File: src/rtl/resampler_pkg.sv
// ---------------------------------------------------------------------------
// resampler_pkg : shared types and constants for the resampler controller
// Rev 1.0
// ---------------------------------------------------------------------------
`default_nettype none

package resampler_pkg;

   localparam int DEPTH  = 16;
   localparam int FRAC_W = 20;
   localparam int MU_W   = 16;

   localparam logic [FRAC_W+1:0] STEP_ONE = 22'h100000;

   // Tap offsets relative to base_ptr, as 4-bit modular addresses.
   localparam logic [3:0] TAP_M2 = 4'hE;
   localparam logic [3:0] TAP_M1 = 4'hF;
   localparam logic [3:0] TAP_Z  = 4'h0;
   localparam logic [3:0] TAP_P1 = 4'h1;

   typedef enum logic [1:0] {
      ST_IDLE  = 2'd0,
      ST_PRIME = 2'd1,
      ST_RUN   = 2'd2
   } state_e;

endpackage : resampler_pkg

`default_nettype wire

File: src/rtl/resampler_phase_acc.sv
// ---------------------------------------------------------------------------
// resampler_phase_acc : step register, fractional phase accumulator, k extract
// Rev 1.0
// ---------------------------------------------------------------------------
`default_nettype none

module resampler_phase_acc #(
   parameter int FRAC_W = 20,
   parameter int MU_W   = 16
) (
   input  logic              clk,
   input  logic              rst,
   input  logic              flush,
   input  logic              load,
   input  logic [FRAC_W+1:0] step_in,
   input  logic              advance,
   output logic [2:0]        k,
   output logic [MU_W-1:0]   mu
);
   import resampler_pkg::*;

   localparam logic [FRAC_W+1:0] STEP_RST = {2'b01, {FRAC_W{1'b0}}};

   logic [FRAC_W+1:0] step_q, step_d;
   logic [FRAC_W-1:0] frac_q, frac_d;
   logic [FRAC_W+2:0] sum;

   always_comb begin
      sum    = (FRAC_W+3)'(frac_q) + (FRAC_W+3)'(step_q);
      k      = sum[FRAC_W+2:FRAC_W];
      step_d = load ? step_in : step_q;
      frac_d = frac_q;
      if (flush) begin
         frac_d = '0;
      end else if (advance) begin
         frac_d = sum[FRAC_W-1:0];
      end
   end

   assign mu = frac_q[FRAC_W-1 -: MU_W];

   always_ff @(posedge clk) begin
      if (rst) begin
         step_q <= STEP_RST;
         frac_q <= '0;
      end else begin
         step_q <= step_d;
         frac_q <= frac_d;
      end
   end

endmodule : resampler_phase_acc

`default_nettype wire

File: src/rtl/resampler_ctrl.sv
// ---------------------------------------------------------------------------
// resampler_ctrl : sample-buffer and request controller for a 4-tap resampler
// Rev 1.0
// ---------------------------------------------------------------------------
`default_nettype none

module resampler_ctrl #(
   parameter int DEPTH  = 16,
   parameter int FRAC_W = 20,
   parameter int MU_W   = 16
) (
   input  logic              clk,
   input  logic              rst,
   input  logic              enable,
   input  logic [FRAC_W+1:0] step,
   input  logic              step_load,
   input  logic              in_valid,
   output logic              in_ready,
   input  logic              out_tick,
   output logic              out_req,
   input  logic              out_ack,
   output logic [3:0]        wr_ptr,
   output logic [3:0]        base_ptr,
   output logic [MU_W-1:0]   mu,
   output logic [4:0]        fill,
   output logic              overflow,
   output logic              underflow,
   input  logic              err_clr,
   output logic              cfg_err
);
   import resampler_pkg::*;

   localparam logic [3:0] BASE_RST = 4'd0 - TAP_M2;

   state_e     state_q, state_d;
   logic [3:0] wr_ptr_q, wr_ptr_d;
   logic [3:0] base_ptr_q, base_ptr_d;
   logic [4:0] fill_q, fill_d;
   logic       pending_q, pending_d;
   logic       overflow_q, overflow_d;
   logic       underflow_q, underflow_d;
   logic       cfg_err_q, cfg_err_d;

   logic       advance;
   logic       wr_en;
   logic       acc_load;
   logic [2:0] k;
   logic [2:0] k_eff;

   assign in_ready = (state_q != ST_IDLE) && (fill_q < 5'(DEPTH));
   assign out_req  = (state_q == ST_RUN) && pending_q && (fill_q >= 5'd4);
   assign advance  = out_req && out_ack;
   assign wr_en    = in_valid && in_ready;
   assign acc_load = (state_q == ST_IDLE) && step_load && (step != '0);
   assign k_eff    = advance ? k : 3'd0;

   resampler_phase_acc #(
      .FRAC_W (FRAC_W),
      .MU_W   (MU_W)
   ) u_phase_acc (
      .clk     (clk),
      .rst     (rst),
      .flush   (!enable),
      .load    (acc_load),
      .step_in (step),
      .advance (advance),
      .k       (k),
      .mu      (mu)
   );

   always_comb begin
      state_d     = state_q;
      wr_ptr_d    = wr_ptr_q + {3'b000, wr_en};
      base_ptr_d  = base_ptr_q + {1'b0, k_eff};
      fill_d      = fill_q + {4'b0000, wr_en} - {2'b00, k_eff};
      pending_d   = pending_q;
      cfg_err_d   = (state_q == ST_IDLE) && step_load && (step == '0);
      // A set in the same cycle as err_clr wins.
      overflow_d  = (overflow_q && !err_clr) ||
                    (in_valid && !in_ready && (state_q != ST_IDLE));
      underflow_d = (underflow_q && !err_clr) ||
                    ((state_q == ST_RUN) && out_tick && pending_q && !advance);

      if (advance) begin
         pending_d = 1'b0;
      end
      if ((state_q == ST_RUN) && out_tick) begin
         pending_d = 1'b1;
      end

      case (state_q)
         ST_IDLE:  state_d = ST_PRIME;
         ST_PRIME: if (fill_q >= 5'd4) state_d = ST_RUN;
         ST_RUN:   state_d = ST_RUN;
         default:  state_d = ST_IDLE;
      endcase

      if (!enable) begin
         state_d    = ST_IDLE;
         wr_ptr_d   = 4'd0;
         base_ptr_d = BASE_RST;
         fill_d     = 5'd0;
         pending_d  = 1'b0;
      end
   end

   always_ff @(posedge clk) begin
      if (rst) begin
         state_q     <= ST_IDLE;
         wr_ptr_q    <= 4'd0;
         base_ptr_q  <= BASE_RST;
         fill_q      <= 5'd0;
         pending_q   <= 1'b0;
         overflow_q  <= 1'b0;
         underflow_q <= 1'b0;
         cfg_err_q   <= 1'b0;
      end else begin
         state_q     <= state_d;
         wr_ptr_q    <= wr_ptr_d;
         base_ptr_q  <= base_ptr_d;
         fill_q      <= fill_d;
         pending_q   <= pending_d;
         overflow_q  <= overflow_d;
         underflow_q <= underflow_d;
         cfg_err_q   <= cfg_err_d;
      end
   end

   assign wr_ptr    = wr_ptr_q;
   assign base_ptr  = base_ptr_q;
   assign fill      = fill_q;
   assign overflow  = overflow_q;
   assign underflow = underflow_q;
   assign cfg_err   = cfg_err_q;

endmodule : resampler_ctrl

`default_nettype wire

File: config.mk
export PLATFORM = asap7
export DESIGN_NAME = resampler_ctrl
export DESIGN_NICKNAME = d
export VERILOG_FILES = /design/src/rtl/resampler_pkg.sv /design/src/rtl/resampler_phase_acc.sv /design/src/rtl/resampler_ctrl.sv
export SDC_FILE = /design/constraint.sdc
export NUM_CORES = 1
export LEC_CHECK = 0
export BUFFER_PORTS_ARGS = -buffer_cell BUFx2_ASAP7_75t_R
export CAP_MARGIN = 10
export CORE_MARGIN = 3
export CORE_UTILIZATION = 58
export CORNER = TC
export CTS_CLUSTER_DIAMETER = 25
export DETAILED_ROUTE_END_ITERATION = 12
export PLACE_DENSITY = 0.82
export SLEW_MARGIN = 20
export SYNTH_ARGS = -nofsm -noshare
export SYNTH_HDL_FRONTEND = slang
export SYNTH_SLANG_ARGS = --single-unit
export TNS_END_PERCENT = 10
File: constraint.sdc
# times in ps, capacitances in fF
create_clock -name clk -period 810 [get_ports clk]
set_input_delay 81 -clock clk [delete_from_list [all_inputs] [get_ports clk]]
set_output_delay 81 -clock clk [all_outputs]
set_load 2 [all_outputs]
File: asap7_excerpts/config.mk
# Some lines of asap7/config.mk
# A value set with ?= is a default, which the design's own settings replace.
export DONT_USE_CELLS          = *x1p*_ASAP7* *xp*_ASAP7*
export DONT_USE_CELLS          += SDF* ICG*
export IO_PLACER_H             ?= M4
export IO_PLACER_V             ?= M5
export MIN_ROUTING_LAYER       ?= M2
export MIN_CLK_ROUTING_LAYER   ?= M4
export MAX_ROUTING_LAYER       ?= M7
File: asap7_excerpts/tech.lef
# Some lines of asap7/lef/asap7_tech_1x_201209.lef
LAYER M2
  TYPE ROUTING ;
  DIRECTION HORIZONTAL ;
  WIDTH 0.018 ;
  PITCH 0.045 0.036 ;
END M2
LAYER M3
  TYPE ROUTING ;
  DIRECTION VERTICAL ;
  PITCH 0.036 ;
  WIDTH 0.018 ;
END M3
LAYER M4
  TYPE ROUTING ;
  DIRECTION HORIZONTAL ;
  PITCH 0.048 ;
  WIDTH 0.024 ;
END M4
LAYER M5
  TYPE ROUTING ;
  DIRECTION VERTICAL ;
  PITCH 0.048 ;
  WIDTH 0.024 ;
END M5
LAYER M6
  TYPE ROUTING ;
  DIRECTION HORIZONTAL ;
  PITCH 0.064 ;
  WIDTH 0.032 ;
END M6
LAYER M7
  TYPE ROUTING ;
  DIRECTION VERTICAL ;
  PITCH 0.064 ;
  WIDTH 0.032 ;
  TYPE ROUTING ;
  DIRECTION VERTICAL ;
END M7
# Some lines of asap7/lef/asap7sc7p5t_28_R_1x_220121a.lef
SITE asap7sc7p5t
  CLASS CORE ;
  SIZE 0.054 BY 0.270 ;
END asap7sc7p5t
File: asap7_excerpts/setRC.tcl
# Some lines of asap7/setRC.tcl
# Resistance in kohm and capacitance in fF, per um of wire. Final timing uses extracted values instead.
set_layer_rc -layer M2 -resistance 4.62311E-02 -capacitance 1.84542E-01
set_layer_rc -layer M3 -resistance 3.63251E-02 -capacitance 1.53955E-01
set_layer_rc -layer M4 -resistance 2.03083E-02 -capacitance 1.89434E-01
set_layer_rc -layer M5 -resistance 1.93005E-02 -capacitance 1.71593E-01
set_layer_rc -layer M6 -resistance 1.18619E-02 -capacitance 1.76146E-01
set_layer_rc -layer M7 -resistance 1.25311E-02 -capacitance 1.47030E-01
set_wire_rc -signal -resistance 3.23151E-02 -capacitance 1.73323E-01
set_wire_rc -clock -resistance 5.13971E-02 -capacitance 1.44549E-01
File: asap7_excerpts/cells.lib
/* Parts of the Liberty data used for synthesis and timing (excerpt, values as in the source). It
   holds, for a selection of cell families, the type with the most total area after synthesis of the
   first run. Some cells of the worst setup path after layout of the first run are included. Some of
   that path's arcs have their delay table, in full. Units and nominal conditions, the same in each
   file, are given once. Other cells, attributes and tables are omitted. */
/* asap7/lib/NLDM/asap7sc7p5t_AO_RVT_TT_nldm_211120.lib.gz */
library (asap7sc7p5t_AO_RVT_TT_nldm_211120) {
  delay_model : table_lookup;
  capacitive_load_unit (1,ff);
  leakage_power_unit : "1pW";
  time_unit : "1ps";
  voltage_unit : "1V";
  nom_temperature : 25;
  nom_voltage : 0.7;
  operating_conditions (PVT_0P7V_25C) {
    process : 1;
    temperature : 25;
    voltage : 0.7;
  }
  lu_table_template (delay_template_7x7_x1) {
    variable_1 : input_net_transition;
    variable_2 : total_output_net_capacitance;
  }
  cell (AOI21x1_ASAP7_75t_R) {
    area : 0.11664;
    pin (Y) {
      direction : output;
      function : "(!A1 * !B) + (!A2 * !B)";
      max_capacitance : 23.04;
      timing () {
        related_pin : "A2";
        timing_sense : negative_unate;
        timing_type : combinational;
        cell_fall (delay_template_7x7_x1) {
          index_1 ("5, 10, 20, 40, 80, 160, 320");
          index_2 ("0.36, 0.72, 1.44, 2.88, 5.76, 11.52, 23.04");
          values ( \
            "6.73673, 7.811, 9.91174, 14.0489, 22.2616, 38.611, 71.2848", \
            "7.90629, 9.02455, 11.1392, 15.2868, 23.5011, 39.8788, 72.515", \
            "9.68339, 10.9649, 13.3614, 17.7008, 25.9404, 42.3269, 74.9015", \
            "12.2613, 13.8808, 16.7794, 21.8327, 30.7354, 47.1422, 79.8268", \
            "15.6422, 17.7701, 21.5903, 27.9274, 38.5339, 56.5924, 89.5696", \
            "19.6547, 22.5813, 27.8031, 36.315, 50.07, 71.9554, 108.557", \
            "24.397, 28.3656, 35.4219, 46.8271, 65.4933, 93.9671, 138.275" \
          );
        }
      }
    }
    pin (A1) {
      direction : input;
      capacitance : 1.11252;
    }
    pin (A2) {
      direction : input;
      capacitance : 0.963289;
    }
    pin (B) {
      direction : input;
      capacitance : 1.13437;
    }
  }
}
/* asap7/lib/NLDM/asap7sc7p5t_OA_RVT_TT_nldm_211120.lib.gz */
library (asap7sc7p5t_OA_RVT_TT_nldm_211120) {
  cell (OA211x2_ASAP7_75t_R) {
    area : 0.11664;
    leakage_power () {
      value : 158.446;
    }
    pin (Y) {
      direction : output;
      function : "(A1 * B * C) + (A2 * B * C)";
      max_capacitance : 92.16;
    }
    pin (A1) {
      direction : input;
      capacitance : 0.488092;
    }
    pin (A2) {
      direction : input;
      capacitance : 0.516908;
    }
    pin (B) {
      direction : input;
      capacitance : 0.393812;
    }
    pin (C) {
      direction : input;
      capacitance : 0.404454;
    }
  }
}
/* asap7/lib/NLDM/asap7sc7p5t_SEQ_RVT_TT_nldm_220123.lib */
library (asap7sc7p5t_SEQ_RVT_TT_nldm_220123) {
  lu_table_template (delay_template_7x7) {
    variable_1 : input_net_transition;
    variable_2 : total_output_net_capacitance;
  }
  cell (DFFHQNx1_ASAP7_75t_R) {
    area : 0.2916;
    leakage_power () {
      value : 229.737;
    }
    pin (QN) {
      direction : output;
      function : "IQN";
      max_capacitance : 46.08;
      timing () {
        related_pin : "CLK";
        timing_sense : non_unate;
        timing_type : rising_edge;
        cell_fall (delay_template_7x7) {
          index_1 ("5, 10, 20, 40, 80, 160, 320");
          index_2 ("0.72, 1.44, 2.88, 5.76, 11.52, 23.04, 46.08");
          values ( \
            "45.3965, 50.6291, 58.9449, 71.3712, 92.0028, 130.155, 205.035", \
            "47.1353, 52.3665, 60.6831, 73.1098, 93.7363, 131.906, 206.78", \
            "50.4067, 55.6394, 63.9543, 76.3841, 97.0178, 135.181, 210.049", \
            "56.0443, 61.2689, 69.5821, 82.014, 102.663, 140.816, 215.688", \
            "63.7522, 69.0054, 77.3232, 89.7627, 110.403, 148.556, 223.446", \
            "74.2208, 79.4393, 87.7537, 100.194, 120.85, 159.017, 233.905", \
            "88.24, 93.4425, 101.744, 114.199, 134.848, 173.039, 247.907" \
          );
        }
      }
    }
    pin (CLK) {
      direction : input;
      capacitance : 0.474736;
    }
    pin (D) {
      direction : input;
      capacitance : 0.558822;
    }
    ff (IQN,IQNN) {
      clocked_on : "CLK";
      next_state : "!D";
    }
  }
}
/* asap7/lib/NLDM/asap7sc7p5t_SIMPLE_RVT_TT_nldm_211120.lib.gz */
library (asap7sc7p5t_SIMPLE_RVT_TT_nldm_211120) {
  lu_table_template (delay_template_7x7_x1) {
    variable_1 : input_net_transition;
    variable_2 : total_output_net_capacitance;
  }
  cell (AND3x1_ASAP7_75t_R) {
    area : 0.08748;
    leakage_power () {
      value : 100.76;
    }
    pin (Y) {
      direction : output;
      function : "(A * B * C)";
      max_capacitance : 46.08;
    }
    pin (A) {
      direction : input;
      capacitance : 0.589755;
    }
    pin (B) {
      direction : input;
      capacitance : 0.553015;
    }
    pin (C) {
      direction : input;
      capacitance : 0.55229;
    }
  }
  cell (NAND2x1_ASAP7_75t_R) {
    area : 0.08748;
    leakage_power () {
      value : 91.2355;
    }
    pin (Y) {
      direction : output;
      function : "(!A) + (!B)";
      max_capacitance : 46.08;
    }
    pin (A) {
      direction : input;
      capacitance : 0.990183;
    }
    pin (B) {
      direction : input;
      capacitance : 0.990331;
    }
  }
  cell (NOR2x1_ASAP7_75t_R) {
    area : 0.08748;
    pin (Y) {
      direction : output;
      function : "(!A * !B)";
      max_capacitance : 46.08;
      timing () {
        related_pin : "A";
        timing_sense : negative_unate;
        timing_type : combinational;
        cell_rise (delay_template_7x7_x1) {
          index_1 ("5, 10, 20, 40, 80, 160, 320");
          index_2 ("0.72, 1.44, 2.88, 5.76, 11.52, 23.04, 46.08");
          values ( \
            "9.49606, 12.3667, 18.0219, 29.2492, 51.6506, 96.4158, 185.878", \
            "11.0345, 13.9278, 19.6124, 30.8605, 53.2708, 98.0424, 187.542", \
            "13.4771, 16.6966, 22.4117, 33.688, 56.1423, 100.93, 190.424", \
            "16.7342, 20.6124, 27.3509, 39.1046, 61.6119, 106.296, 196.011", \
            "20.8504, 25.9927, 34.468, 48.3573, 72.3288, 116.989, 206.751", \
            "25.2769, 32.434, 43.7216, 61.7229, 90.5384, 138.6, 228.136", \
            "29.8446, 39.6717, 55.2448, 79.5158, 115.908, 174.668, 271.132" \
          );
        }
      }
    }
    pin (A) {
      direction : input;
      capacitance : 1.00136;
    }
    pin (B) {
      direction : input;
      capacitance : 1.01718;
    }
  }
  cell (XNOR2x2_ASAP7_75t_R) {
    area : 0.16038;
    leakage_power () {
      value : 236.537;
    }
    pin (Y) {
      direction : output;
      function : "(A * B) + (!A * !B)";
      max_capacitance : 92.16;
    }
    pin (A) {
      direction : input;
      capacitance : 0.972655;
    }
    pin (B) {
      direction : input;
      capacitance : 0.940348;
    }
  }
}
Cells and area after synthesis of the first run, for the excerpt's cell types --
Instances and area:
- DFFHQNx1 | count 61, area 17.788 µm²
- XNOR2x2 | count 26, area 4.170 µm²
- OA211x2 | count 28, area 3.266 µm²
- NAND2x1 | count 32, area 2.799 µm²
- AND3x1 | count 30, area 2.624 µm²
- NOR2x1 | count 10, area 0.875 µm²
- AOI21x1 | count 1, area 0.117 µm²
- other types (33) | count 275, area 27.425 µm²
- all cells | count 463, area 59.064 µm²

Slew, load and delay along the final worst setup path of the first run --
Loads are pin plus wire capacitance. Wire resistance can move a delay away from a plain table lookup.
Launch: path type register to register, launch clock arrival 66.4 ps
Arc by arc:
- DFFHQNx1 | timing arc CLK -> QN, transitions rise -> fall, wire delay to the input 0.0 ps, input transition 38.1 ps, fanout 4, output load 4.43 fF, cell delay 75.6 ps
- OA22x2 | timing arc B2 -> Y, transitions fall -> fall, wire delay to the input 0.3 ps, input transition 46.9 ps, fanout 1, output load 0.75 fF, cell delay 37.1 ps
- OA22x2 | timing arc B1 -> Y, transitions fall -> fall, wire delay to the input 0.1 ps, input transition 10.3 ps, fanout 3, output load 2.51 fF, cell delay 30.1 ps
- NOR2x1 | timing arc A -> Y, transitions fall -> rise, wire delay to the input 0.4 ps, input transition 16.2 ps, fanout 1, output load 1.54 fF, cell delay 16.0 ps
- FAx1 | timing arc CI -> CON, transitions rise -> fall, wire delay to the input 0.1 ps, input transition 18.8 ps, fanout 2, output load 2.07 fF, cell delay 26.5 ps
- MAJx2 | timing arc C -> Y, transitions fall -> fall, wire delay to the input 0.1 ps, input transition 40.6 ps, fanout 1, output load 1.12 fF, cell delay 36.1 ps
- MAJx2 | timing arc C -> Y, transitions fall -> fall, wire delay to the input 0.1 ps, input transition 12.2 ps, fanout 4, output load 3.31 fF, cell delay 33.7 ps
- OA221x2 | timing arc A1 -> Y, transitions fall -> fall, wire delay to the input 0.3 ps, input transition 19.8 ps, fanout 2, output load 1.45 fF, cell delay 39.7 ps
- OR3x1 | timing arc A -> Y, transitions fall -> fall, wire delay to the input 0.2 ps, input transition 13.7 ps, fanout 2, output load 1.36 fF, cell delay 31.0 ps
- AO21x1 | timing arc A1 -> Y, transitions fall -> fall, wire delay to the input 0.1 ps, input transition 16.4 ps, fanout 1, output load 1.56 fF, cell delay 26.7 ps
- XNOR2x1 | timing arc B -> Y, transitions fall -> fall, wire delay to the input 0.1 ps, input transition 15.5 ps, fanout 2, output load 1.88 fF, cell delay 24.9 ps
- OR2x6 | timing arc B -> Y, transitions fall -> fall, wire delay to the input 0.1 ps, input transition 23.0 ps, fanout 4, output load 5.63 fF, cell delay 33.0 ps
- NAND2x1 | timing arc B -> Y, transitions fall -> rise, wire delay to the input 0.4 ps, input transition 15.0 ps, fanout 1, output load 1.13 fF, cell delay 13.5 ps
- AOI21x1 | timing arc A2 -> Y, transitions rise -> fall, wire delay to the input 0.1 ps, input transition 25.5 ps, fanout 1, output load 2.16 fF, cell delay 16.5 ps
- FAx1 | timing arc B -> CON, transitions fall -> rise, wire delay to the input 0.2 ps, input transition 20.8 ps, fanout 3, output load 3.80 fF, cell delay 49.7 ps
- FAx1 | timing arc CI -> CON, transitions rise -> fall, wire delay to the input 0.5 ps, input transition 84.6 ps, fanout 1, output load 1.15 fF, cell delay 36.6 ps
- XOR2x2 | timing arc B -> Y, transitions fall -> rise, wire delay to the input 0.1 ps, input transition 42.9 ps, fanout 1, output load 1.13 fF, cell delay 43.4 ps
- XNOR2x2 | timing arc A -> Y, transitions rise -> fall, wire delay to the input 0.1 ps, input transition 12.1 ps, fanout 1, output load 0.64 fF, cell delay 34.1 ps
- AND2x2 | timing arc B -> Y, transitions fall -> fall, wire delay to the input 0.1 ps, input transition 9.1 ps, fanout 1, output load 0.61 fF, cell delay 18.6 ps
At the end point: arrival 692.2 ps, required time 874.3 ps, slack 182.0 ps

==> summary.json, run 1 <==
{
  "numPortBuffers": {"value": 63},
  "worst-path-max-fanout": {"value": 4},
  "setup_viol": {"value": 0},
  "maxSlewViolCount": {"value": 0},
  "synth.top_cell.area_share": {"value": 0.301},
  "post-route-cell-area": {"value": 64.2, "unit": "sq um"},
  "post_cts_resized": {"value": 0},
  "first_global_vias": {"value": 3680},
  "die_h": {"value": 16.1, "unit": "microns"},
  "multiInputGateArea": {"value": 36.0, "unit": "sq um"},
  "timing.final.hold_violations": {"value": 0},
  "fill_cells": {"value": 526},
  "ys_types": {"value": 40},
  "yosys.cell_count.top_type": {"value": "DFFHQNx1_ASAP7_75t_R"},
  "die_area": {"value": 259, "unit": "sq um"},
  "utilization": {"value": 0.657},
  "cp_data_arrival_time": {"value": 692, "unit": "ps"},
  "dp_hpwl": {"value": 904, "unit": "microns"},
  "detailroute.via_count": {"value": 3965},
  "highest_clock_rate": {"value": 1590, "unit": "MHz"},
  "insertion_delay": {"value": 67, "unit": "ps"},
  "routed_wire_length_per_instance": {"value": 2.01, "unit": "microns"},
  "cts_hold_buffers": {"value": 0},
  "core_area": {"value": 97.6, "unit": "sq um"},
  "power.density": {"value": 2860, "unit": "mW/mm^2"},
  "relSlewSlack": {"value": 0.417},
  "required": {"value": 874, "unit": "ps"},
  "seq_area_frac_synth": {"value": 0.301},
  "dr.pass1.iters": {"value": 4},
  "postCtsSetupBuffers": {"value": 0},
  "gr-usage-all-layers": {"value": 0.0539},
  "final_nets": {"value": 532},
  "synthTopCellsByCount": {"value": "DFFHQNx1_ASAP7_75t_R, INVx1_ASAP7_75t_R, BUFx2_ASAP7_75t_R"},
  "ys_top_cells_by_area": {"value": "DFFHQNx1_ASAP7_75t_R, XNOR2x2_ASAP7_75t_R, OA211x2_ASAP7_75t_R"},
  "finalWeightedCongestion": {"value": 0.556},
  "tritoncts": {"value": "built"},
  "io_pins": {"value": 64},
  "route.antenna.remaining_nets": {"value": 0},
  "tightest_slew": {"value": 186, "unit": "ps"},
  "root_buffer": {"value": "BUFx2_ASAP7_75t_R"},
  "num_rows": {"value": 36},
  "ctsHtreeMaxLevel": {"value": 3},
  "post_dp_area": {"value": 62.5, "unit": "sq um"},
  "global_route_wire_length_before_repair": {"value": 1.84, "unit": "mm"},
  "ys_async_sr_fraction": {"value": 0},
  "grt-ovfl-total": {"value": 0},
  "die_width": {"value": 16.1, "unit": "microns"},
  "seqCellArea": {"value": 17.8, "unit": "sq um"},
  "wire_length_reported_by_the_detailed_router": {"value": 1.15, "unit": "mm"},
  "clock_path_buffers": {"value": 2},
  "max_cap_viol_count": {"value": 0},
  "insertedDiodeCount": {"value": 0},
  "pin_count_of_the_biggest_net_entering_global_routing": {"value": 43},
  "setup.worst_path.end_class": {"value": "flop"},
  "postSynth.topFlopCell": {"value": "DFFHQNx1_ASAP7_75t_R"},
  "start_util": {"value": 0.605},
  "hold_crit_path_type": {"value": "input pin to flop"},
  "layout_skew": {"value": 5.98, "unit": "ps"},
  "setup_tns": {"value": 0, "unit": "ps"},
  "number_of_clock_buffers_inserted_by_tritoncts": {"value": 9},
  "ys_seq_elements": {"value": 61},
  "post_route_cells_drive_above_1_share": {"value": 0.455},
  "clk_pin_slew": {"value": 38, "unit": "ps"},
  "critical_path.startpoint_type": {"value": "flop"},
  "dr.first_iter.drc_count": {"value": 76},
  "syn_to_final_growth": {"value": 8.61, "unit": "%"},
  "mappedNetlistArea": {"value": 59.1, "unit": "sq um"},
  "setup.worst_path.class": {"value": "flop to flop"},
  "ir_worst_vdd": {"value": 1900, "unit": "uV"},
  "drc": {"value": 0},
  "number_of_vias_per_cell": {"value": 6.92},
  "cts.sink_count": {"value": 61},
  "period_share": {"value": 0.775},
  "synth_top_area_cell": {"value": "DFFHQNx1_ASAP7_75t_R"},
  "syn_inst": {"value": 463},
  "ys_warn_count": {"value": 1},
  "place_worst_setup_slack": {"value": 188, "unit": "ps"},
  "final_critical_path_setup_slack": {"value": 182, "unit": "ps"},
  "rsz0062_at_grt": {"value": "false"},
  "avgSynthCellArea": {"value": 0.128, "unit": "sq um"},
  "static-leakage-power": {"value": 62.4, "unit": "nW"},
  "mappedNetlistNets": {"value": 499},
  "period_minus_slack": {"value": 628, "unit": "ps"},
  "status": {"value": "complete, no violations"}
}
-- cells by family after synthesis --
kind of cell | count (synthesis) | share of synthesized area
adders and majority gates | 20 | 0.0518
DFF | 61 | 0.301
buffers and inverters | 86 | 0.0886
and+or+nand+nor | 160 | 0.249
xor gates and xnor gates | 47 | 0.131
AOI/OAI and AO/OA | 89 | 0.178
-- through the flow --
stage          power [mW]  hold WS [ps]  std cells
2_1_floorplan       0.118          67.4        463
3_3_place_gp        0.122          69.0        557
3_5_place_dp        0.122          71.6        557
4_1_cts             0.184          26.1        573
5_1_grt             0.189          21.4        573
6_report            0.184          27.9        573
-- cell type report --
cell class              count  area share
well taps                  72      0.0327
inverters                  44      0.0300
multi-input cells         316       0.562
flip-flops and latches     61       0.277
clock buffers              10      0.0170
clock inverters             6     0.00818
repair buffers             64      0.0730
-- routing by layer --
| metal | vias up | track usage | wire (microns) |
|---|---|---|---|
| M2 | 2140 | 0.110 | 426 |
| M5 | 0 | 0.0221 | 61 |
| M1 | 1574 | - | - |
| M7 | - | 0 | 0 |
| M6 | 0 | 0 | 0 |
| M3 | 201 | 0.0995 | 525 |
| M4 | 50 | 0.0320 | 136 |
-- critical path, stage by stage (launching register included) --
cell	delay (ps)
DFFHQNx1_ASAP7_75t_R	76
OA22x2_ASAP7_75t_R	37
OA22x2_ASAP7_75t_R	30
NOR2x1_ASAP7_75t_R	16
FAx1_ASAP7_75t_R	27
MAJx2_ASAP7_75t_R	36
MAJx2_ASAP7_75t_R	34
OA221x2_ASAP7_75t_R	40
OR3x1_ASAP7_75t_R	31
AO21x1_ASAP7_75t_R	27
XNOR2x1_ASAP7_75t_R	25
OR2x6_ASAP7_75t_R	33
NAND2x1_ASAP7_75t_R	14
AOI21x1_ASAP7_75t_R	16
FAx1_ASAP7_75t_R	50
FAx1_ASAP7_75t_R	37
XOR2x2_ASAP7_75t_R	43
XNOR2x2_ASAP7_75t_R	34
AND2x2_ASAP7_75t_R	19
-- worst paths after layout --
kind	startpoint	end	slack (ps)	cells past startpoint
min reg2reg	wr_ptr[2]$_SDFF_PP0_	wr_ptr[2]$_SDFF_PP0_	70	2
min	rst	u_phase_acc.step_q[20]$_SDFFE_PP1P_	28	2
max reg2reg	u_phase_acc.frac_q[1]$_SDFFE_PP0P_	fill[3]$_SDFF_PP0_	182	18
max	u_phase_acc.frac_q[1]$_SDFFE_PP0P_	fill[3]$_SDFF_PP0_	182	18
-- cells in the final DEF, fill, tap and decap left out, types with 2 or more instances in the layout --
cell / count
AO21x1_ASAP7_75t_R: 16
INVx1_ASAP7_75t_R: 44
XNOR2x2_ASAP7_75t_R: 26
OR5x1_ASAP7_75t_R: 2
NOR2x1_ASAP7_75t_R: 10
NAND3x1_ASAP7_75t_R: 2
AND4x1_ASAP7_75t_R: 2
DFFHQNx1_ASAP7_75t_R: 61
AND3x1_ASAP7_75t_R: 30
FAx1_ASAP7_75t_R: 6
OR4x1_ASAP7_75t_R: 7
MAJx2_ASAP7_75t_R: 14
XOR2x2_ASAP7_75t_R: 8
OA211x2_ASAP7_75t_R: 28
AO32x1_ASAP7_75t_R: 2
INVx3_ASAP7_75t_R: 3
OR3x1_ASAP7_75t_R: 27
OA21x2_ASAP7_75t_R: 16
BUFx2_ASAP7_75t_R: 72
AO31x2_ASAP7_75t_R: 2
OA22x2_ASAP7_75t_R: 3
AO211x2_ASAP7_75t_R: 2
AND2x2_ASAP7_75t_R: 17
OR2x2_ASAP7_75t_R: 23
OAI21x1_ASAP7_75t_R: 16
NAND2x1_ASAP7_75t_R: 32
AND2x4_ASAP7_75t_R: 2
INVx5_ASAP7_75t_R: 3
XNOR2x1_ASAP7_75t_R: 13
-- report_power, final --
part	switching [mW]	leakage [nW]	internal (mW)
clock	0.0381	1.94	0.0272
sequential	0.00487	13.5	0.0913
combinational	0.0101	46.9	0.0119
total	0.0531	62.4	0.130
-- sequential cells by signal, indices dropped and copies added, names as in the netlist --
register and flops:
underflow 1, overflow 1, u_phase_acc.frac_q 20, wr_ptr 4
pending_q 1, state_q 2, fill 5, u_phase_acc.step_q 22
cfg_err 1, base_ptr 4
No activity file was read; power rests on OpenSTA's default activity.
==> run 2, diff against run 1 <==
--- a/config.mk
+++ b/config.mk
@@ -5,14 +5,15 @@
 export SDC_FILE = /design/constraint.sdc
 export NUM_CORES = 1
 export LEC_CHECK = 0
+export ABC_AREA = 1
 export BUFFER_PORTS_ARGS = -buffer_cell BUFx2_ASAP7_75t_R
 export CAP_MARGIN = 10
 export CORE_MARGIN = 3
-export CORE_UTILIZATION = 58
+export CORE_UTILIZATION = 59
 export CORNER = TC
 export CTS_CLUSTER_DIAMETER = 25
 export DETAILED_ROUTE_END_ITERATION = 12
-export PLACE_DENSITY = 0.82
+export PLACE_DENSITY = 0.83
 export SLEW_MARGIN = 20
 export SYNTH_ARGS = -nofsm -noshare
 export SYNTH_HDL_FRONTEND = slang
==> constraint.sdc (replaced) <==
# times in ps, capacitances in fF
create_clock -name clk -period 660 [get_ports clk]
set_input_delay 66 -clock clk [delete_from_list [all_inputs] [get_ports clk]]
set_output_delay 66 -clock clk [all_outputs]
set_load 2 [all_outputs]
==> run 2 against run 1 <==
Compared with the run above:
- wire length grew 4.4%
- final cell count increased by 12%
- area after synthesis grew 6.7%
- combinational power is 65% higher
- sequential power rose by 24%
- global-route usage rose by 0.15 points
- synthesized cell count is 12% higher
==> summary.json, run 2 <==
{
  "timing.critical_path.slowest_cell_delay": {"value": 85, "unit": "ps"},
  "wl_m4": {"value": 135, "unit": "microns"},
  "core_area": {"value": 102, "unit": "sq um"},
  "post_route_cells_drive_above_1_share": {"value": 0.383},
  "setup_tns": {"value": 0, "unit": "ps"},
  "synth.top_cell.area_share": {"value": 0.282},
  "gr-usage-all-layers": {"value": 0.0554},
  "first_global_vias": {"value": 4079},
  "hold_crit_path_type": {"value": "input pin to flop"},
  "mappedNetlistNets": {"value": 555},
  "dr.first_iter.drc_count": {"value": 70},
  "avgSynthCellArea": {"value": 0.121, "unit": "sq um"},
  "postSynth.topFlopCell": {"value": "DFFHQNx1_ASAP7_75t_R"},
  "ys_types": {"value": 31},
  "drc": {"value": 0},
  "route.antenna.remaining_nets": {"value": 0},
  "power.density": {"value": 3230, "unit": "mW/mm^2"},
  "seq_area_frac_synth": {"value": 0.282},
  "routed_wire_length_per_instance": {"value": 1.87, "unit": "microns"},
  "ys_seq_elements": {"value": 61},
  "place_worst_setup_slack": {"value": 120, "unit": "ps"},
  "post_cts_resized": {"value": 0},
  "cts.sink_count": {"value": 61},
  "synthTopCellsByCount": {"value": "INVx1_ASAP7_75t_R, DFFHQNx1_ASAP7_75t_R, OA21x2_ASAP7_75t_R"},
  "number_of_clock_buffers_inserted_by_tritoncts": {"value": 9},
  "insertion_delay": {"value": 63, "unit": "ps"},
  "worst-path-max-fanout": {"value": 6},
  "largest_register_ffs": {"value": 22},
  "numPortBuffers": {"value": 63},
  "yosys.cell_count.top_type": {"value": "INVx1_ASAP7_75t_R"},
  "r2r_setup_slack": {"value": 118, "unit": "ps"},
  "critPathTopFamily": {"value": "simple AND/OR/NAND/NOR gates"},
  "dr.pass1.iters": {"value": 2},
  "die_width": {"value": 16.3, "unit": "microns"},
  "ys_warn_count": {"value": 1},
  "max_cap_viol_count": {"value": 0},
  "setup.worst_path.end_class": {"value": "flop"},
  "final_nets": {"value": 597},
  "m3_length": {"value": 554, "unit": "microns"},
  "setup.worst_path.class": {"value": "flop to flop"},
  "crit_path_top_delay_cell": {"value": "DFFHQNx1_ASAP7_75t_R"},
  "crit_path_frequent_cell": {"value": "OAI21x1_ASAP7_75t_R"},
  "static-leakage-power": {"value": 64.1, "unit": "nW"},
  "detailroute.via_count": {"value": 4239},
  "start_util": {"value": 0.615},
  "period_share": {"value": 0.821},
  "finalWeightedCongestion": {"value": 0.547},
  "ctsHtreeMaxLevel": {"value": 3},
  "layout.cells.most_common_list": {"value": "BUFx2_ASAP7_75t_R, INVx1_ASAP7_75t_R, DFFHQNx1_ASAP7_75t_R, OA21x2_ASAP7_75t_R, NOR2x1_ASAP7_75t_R"},
  "fill_cells": {"value": 559},
  "required": {"value": 710, "unit": "ps"},
  "pin_count_of_the_biggest_net_entering_global_routing": {"value": 29},
  "timing.final.hold_violations": {"value": 0},
  "root_buffer": {"value": "BUFx2_ASAP7_75t_R"},
  "ys_async_sr_fraction": {"value": 0},
  "clock_path_buffers": {"value": 2},
  "grt-ovfl-total": {"value": 0},
  "wirelength_m2": {"value": 436, "unit": "microns"},
  "clk_pin_slew": {"value": 32, "unit": "ps"},
  "final_critical_path_setup_slack": {"value": 118, "unit": "ps"},
  "tightest_slew": {"value": 202, "unit": "ps"},
  "cp_data_arrival_time": {"value": 592, "unit": "ps"},
  "syn_inst": {"value": 519},
  "cts_hold_buffers": {"value": 0},
  "critical_path.startpoint_type": {"value": "flop"},
  "mappedNetlistArea": {"value": 63.0, "unit": "sq um"},
  "largest-register": {"value": "u_phase_acc.step_q"},
  "die_area": {"value": 267, "unit": "sq um"},
  "ir_worst_vdd": {"value": 1280, "unit": "uV"},
  "timing.critical_path.buf_inv": {"value": 2},
  "global_route_wire_length_before_repair": {"value": 1.91, "unit": "mm"},
  "rsz0062_at_grt": {"value": "false"},
  "status": {"value": "complete, no violations"},
  "setup_viol": {"value": 0},
  "syn_to_final_growth": {"value": 8.63, "unit": "%"},
  "period_minus_slack": {"value": 542, "unit": "ps"},
  "relSlewSlack": {"value": 0.370},
  "most_common_library_cell_in_the_layout_ignoring_fill_and_taps": {"value": "BUFx2_ASAP7_75t_R"},
  "dp_hpwl": {"value": 1.00, "unit": "mm"},
  "io_pins": {"value": 64},
  "finalHoldWorstSlack": {"value": 17.4, "unit": "ps"},
  "maxSlewViolCount": {"value": 0},
  "postCtsSetupBuffers": {"value": 0},
  "num_rows": {"value": 37},
  "cells_along_the_critical_path": {"value": "NAND2x1 > NAND2x1 > OAI21x1 > FAx1 > INVx1 > AND3x1 > OAI21x1 > OAI21x1 > AOI21x1 > OAI21x1 > NOR2x1 > NAND2x2 > INVx1 > OA21x2 > FAx1 > FAx1 > AND3x1"},
  "number_of_vias_per_cell": {"value": 6.62},
  "wire_length_reported_by_the_detailed_router": {"value": 1.20, "unit": "mm"},
  "highest_clock_rate": {"value": 1840, "unit": "MHz"},
  "tritoncts": {"value": "built"},
  "ys_top_cells_by_area": {"value": "DFFHQNx1_ASAP7_75t_R, OA21x2_ASAP7_75t_R, AOI21x1_ASAP7_75t_R"},
  "synth_top_area_cell": {"value": "DFFHQNx1_ASAP7_75t_R"},
  "insertedDiodeCount": {"value": 0},
  "layout_skew": {"value": 6.59, "unit": "ps"},
  "die_h": {"value": 16.3, "unit": "microns"}
}
## run 2: cell types whose count changed after synthesis, sizes merged, moves of 14 or more
cell	change
AOI21	+46
NOR2	+44
OA21	+41
INV	+28
XNOR2	-27
OA211	-24
OR2	-24
XOR2	+24
OR3	-22
AND3	-20
MAJ	-14
## run 2: where the power goes
group | total [mW] | switching [mW] | internal, mW
combinational | 0.0365 | 0.0184 | 0.0181
clock | 0.0654 | 0.0403 | 0.0251
sequential | 0.119 | 0.00587 | 0.113
total | 0.221 | 0.0646 | 0.156
## run 2: worst paths after layout
check	cells after the start	end	startpoint
worst max register to register	17	fill[2]$_SDFF_PP0_	u_phase_acc.frac_q[1]$_SDFFE_PP0P_
worst max-delay path	17	fill[2]$_SDFF_PP0_	u_phase_acc.frac_q[1]$_SDFFE_PP0P_
worst min-delay path	2	fill[2]$_SDFF_PP0_	enable
worst min register to register	1	u_phase_acc.frac_q[3]$_SDFFE_PP0P_	u_phase_acc.frac_q[3]$_SDFFE_PP0P_
## run 2: through the flow
step                      area (sq um)   util  std cells  total power [mW]
after floorplan                   63.0      -        519             0.155
after global placement            67.2  0.655        624             0.160
after detailed placement          67.2  0.655        624             0.160
after CTS                         68.5  0.668        640             0.222
after global routing              68.5  0.668        640             0.227
final                             68.5  0.668        640             0.221
## run 2: logic make-up (layout without fill, tap and decap cells)
| family | after synthesis | after routing | synth area share |
|---|---|---|---|
| flops | 61 | 61 | 0.282 |
| xor+xnor | 44 | 44 | 0.112 |
| buf+inv | 106 | 153 | 0.0946 |
| compound gates | 164 | 164 | 0.281 |
| simple gates | 138 | 138 | 0.210 |
| fa+ha+maj | 6 | 6 | 0.0194 |
## run 2: final cells by class
cell class / instances / area [sq um] / share of cell area
Tap cell: 74 / 2.16 / 0.0315
Clock buffer: 13 / 1.08 / 0.0158
Sequential cell: 61 / 17.8 / 0.260
Timing Repair Buffer: 65 / 4.77 / 0.0696
Inverter: 72 / 3.18 / 0.0464
Clock inverter: 3 / 0.219 / 0.00319
Multi-Input combinational cell: 352 / 39.3 / 0.574
## run 2: per-layer routing
layer  GRT usage  share of wire
M4        0.0269           0.11
M2         0.112           0.36
M6             0              0
M7             0              0
M5        0.0236          0.061
M3         0.108           0.46
==> run 3, diff against run 2 <==
--- a/config.mk
+++ b/config.mk
@@ -9,11 +9,11 @@
 export BUFFER_PORTS_ARGS = -buffer_cell BUFx2_ASAP7_75t_R
 export CAP_MARGIN = 10
 export CORE_MARGIN = 3
-export CORE_UTILIZATION = 59
+export CORE_UTILIZATION = 53
 export CORNER = TC
 export CTS_CLUSTER_DIAMETER = 25
 export DETAILED_ROUTE_END_ITERATION = 12
-export PLACE_DENSITY = 0.83
+export PLACE_DENSITY = 0.78
 export SLEW_MARGIN = 20
 export SYNTH_ARGS = -nofsm -noshare
 export SYNTH_HDL_FRONTEND = slang
==> constraint.sdc (replaced) <==
# times in ps, capacitances in fF
create_clock -name clk -period 450 [get_ports clk]
set_input_delay 45 -clock clk [delete_from_list [all_inputs] [get_ports clk]]
set_output_delay 45 -clock clk [all_outputs]
set_load 2 [all_outputs]
==> run 3 against run 2 <==
Compared with the run above:
- the flow now finishes with violations (negative setup slack)
- largest cell class unchanged
- design area grew 6.8%
- flip-flop and latch count is the same
- total power grew 61%
==> summary.json, run 3 (synthesized netlist as in run 2, its figures left out) <==
{
  "violations": {"value": "negative setup slack"},
  "worstReg2RegStart": {"value": "u_phase_acc.frac_q[2]$_SDFFE_PP0P_"},
  "cp_data_arrival_time": {"value": 515, "unit": "ps"},
  "maxSlewViolCount": {"value": 0},
  "route.antenna.remaining_nets": {"value": 0},
  "insertion_delay": {"value": 62, "unit": "ps"},
  "max_cap_viol_count": {"value": 0},
  "timing.hold.worst_path_depth": {"value": 3},
  "core_area": {"value": 114, "unit": "sq um"},
  "number_of_vias_per_cell": {"value": 6.42},
  "largest_register_ffs": {"value": 22},
  "global_route_wire_length_before_repair": {"value": 2.04, "unit": "mm"},
  "finalHoldWorstSlack": {"value": 4.85, "unit": "ps"},
  "highest_clock_rate": {"value": 2150, "unit": "MHz"},
  "routed_wire_length_per_instance": {"value": 1.84, "unit": "microns"},
  "die_width": {"value": 16.9, "unit": "microns"},
  "utilization": {"value": 0.640},
  "layout_skew": {"value": 3.97, "unit": "ps"},
  "most_common_library_cell_in_the_layout_ignoring_fill_and_taps": {"value": "INVx1_ASAP7_75t_R"},
  "setup.worst_path.class": {"value": "flop to flop"},
  "timing.final.hold_violations": {"value": 0},
  "critical_path.startpoint_type": {"value": "flop"},
  "post-route-cell-area": {"value": 73.1, "unit": "sq um"},
  "syn_to_final_growth": {"value": 16.0, "unit": "%"},
  "crit-reg2reg-capture": {"value": "fill[2]$_SDFF_PP0_"},
  "numPortBuffers": {"value": 63},
  "worst-path-max-fanout": {"value": 3},
  "largest-register": {"value": "u_phase_acc.step_q"},
  "clk_pin_slew": {"value": 21, "unit": "ps"},
  "status": {"value": "complete, but fails checks"},
  "wire_length_reported_by_the_detailed_router": {"value": 1.27, "unit": "mm"},
  "power.density": {"value": 4860, "unit": "mW/mm^2"},
  "required": {"value": 499, "unit": "ps"},
  "ctsHtreeMaxLevel": {"value": 3},
  "clock_path_buffers": {"value": 2},
  "root_buffer": {"value": "BUFx4_ASAP7_75t_R"},
  "rr_worst_depth": {"value": 17},
  "relSlewSlack": {"value": 0.636},
  "final_nets": {"value": 643},
  "gr-usage-all-layers": {"value": 0.0552},
  "num_rows": {"value": 39},
  "grt-ovfl-total": {"value": 0},
  "cts.sink_count": {"value": 61},
  "post_dp_area": {"value": 70.6, "unit": "sq um"},
  "ir_worst_vdd": {"value": 2940, "unit": "uV"},
  "period_share": {"value": 1.03},
  "first_global_vias": {"value": 4399},
  "setup_tns": {"value": -43.9, "unit": "ps"},
  "dp_hpwl": {"value": 1.05, "unit": "mm"},
  "pin_count_of_the_biggest_net_entering_global_routing": {"value": 36},
  "io_pins": {"value": 64},
  "setup.worst_path.end_class": {"value": "flop"},
  "die_h": {"value": 16.9, "unit": "microns"},
  "tightest_slew": {"value": 117, "unit": "ps"},
  "hold_crit_path_type": {"value": "input pin to flop"},
  "setup_viol": {"value": 4},
  "post_route_cells_drive_above_1_share": {"value": 0.431},
  "hp-start": {"value": "step[4]"},
  "die_area": {"value": 286, "unit": "sq um"},
  "drc": {"value": 0},
  "period_minus_slack": {"value": 465, "unit": "ps"},
  "rsz0062_at_grt": {"value": "true"},
  "number_of_clock_buffers_inserted_by_tritoncts": {"value": 9},
  "r2r_setup_slack": {"value": -15, "unit": "ps"},
  "final_critical_path_setup_slack": {"value": -15.2, "unit": "ps"},
  "layout.cells.most_common_list": {"value": "INVx1_ASAP7_75t_R, BUFx2_ASAP7_75t_R, DFFHQNx1_ASAP7_75t_R, OA21x2_ASAP7_75t_R, NOR2x1_ASAP7_75t_R"},
  "dr.first_iter.drc_count": {"value": 87},
  "detailroute.via_count": {"value": 4417},
  "insertedDiodeCount": {"value": 0},
  "dr.pass1.iters": {"value": 4},
  "start_util": {"value": 0.551},
  "finalWeightedCongestion": {"value": 0.545},
  "hold-path-endpoint": {"value": "u_phase_acc.step_q[4]$_SDFFE_PP0P_"},
  "tritoncts": {"value": "built"},
  "static-leakage-power": {"value": 73.4, "unit": "nW"}
}
run 3: cell types whose count changed in the layout (fill, tap and decap cells not counted), sizes merged:
cell,before,now
BUF,78,125
INV,75,72
run 3: layout make-up:
| cell class | count | area (sq um) |
|---|---|---|
| fillers | 614 | 41.2 |
| multi-input cells | 352 | 39.3 |
| flip-flops and latches | 61 | 17.8 |
| repair buffers | 111 | 8.89 |
| inverters | 72 | 3.19 |
| well taps | 78 | 2.27 |
| clock buffers | 14 | 1.63 |
run 3: worst max-delay path, cell delays in order (launching register included):
cell and delay (ps):
DFFHQNx1_ASAP7_75t_R 63, NAND2x1_ASAP7_75t_R 26, NAND2x1_ASAP7_75t_R 14, OAI21x1_ASAP7_75t_R 19, FAx1_ASAP7_75t_R 21, INVx1_ASAP7_75t_R 16
AND3x1_ASAP7_75t_R 32, OAI21x1_ASAP7_75t_R 14, OAI21x1_ASAP7_75t_R 19, AOI21x1_ASAP7_75t_R 15, OAI21x1_ASAP7_75t_R 22, NOR2x2_ASAP7_75t_R 19
NAND2x2_ASAP7_75t_R 14, INVx1_ASAP7_75t_R 9, OA21x2_ASAP7_75t_R 26, FAx1_ASAP7_75t_R 35, FAx1_ASAP7_75t_R 60, AND3x1_ASAP7_75t_R 28
run 3: how the worst max path moves through the flow:
| stage | start | endpoint | slack, ps | cells past startpoint |
|---|---|---|---|---|
| 2_1_floorplan | u_phase_acc.frac_q[1]$_SDFFE_PP0P_ | fill[2]$_SDFF_PP0_ | -56 | 18 |
| 3_3_place_gp | u_phase_acc.frac_q[2]$_SDFFE_PP0P_ | fill[2]$_SDFF_PP0_ | -25 | 17 |
| 3_5_place_dp | u_phase_acc.frac_q[2]$_SDFFE_PP0P_ | fill[2]$_SDFF_PP0_ | -38 | 17 |
| 4_1_cts | u_phase_acc.step_q[2]$_SDFFE_PP0P_ | fill[2]$_SDFF_PP0_ | -21 | 17 |
| 5_1_grt | u_phase_acc.frac_q[2]$_SDFFE_PP0P_ | fill[2]$_SDFF_PP0_ | -38 | 17 |
| 6_report | u_phase_acc.frac_q[2]$_SDFFE_PP0P_ | fill[2]$_SDFF_PP0_ | -15 | 17 |
run 3: stage by stage:
step                      setup slack (ps)  cells  power [mW]
after global routing                 -37.5    688       0.364
after CTS                            -21.3    685       0.356
after floorplan                      -55.5    519       0.227
after detailed placement             -37.9    665       0.240
after global placement               -25.5    665       0.239
final                                -15.2    688       0.355
run 3: timing repair:
| action | CTS | global route |
|---|---|---|
| setup endpoints to repair | 4 | 5 |
| hold buffers | 1 | 0 |
| setup buffers | 5 | 3 |
| resized for setup | 2 | 1 |
| pin swaps | 6 | 5 |
| endpoints found under the hold margin | 1 | 0 |
run 3: power by group:
group,switching (mW),leakage [nW],internal (mW)
clock,0.0565,2.03,0.0646
sequential,0.00608,13.5,0.166
combinational,0.0308,57.9,0.0310
run 3: per-layer routing:
metal / vias to the layer above / track usage / routed length, microns
M7: - / 0 / 0
M6: 0 / 0 / 0
M1: 1825 / - / -
M4: 62 / 0.0200 / 100
M3: 172 / 0.112 / 615
M2: 2358 / 0.106 / 453
M5: 0 / 0.0306 / 96
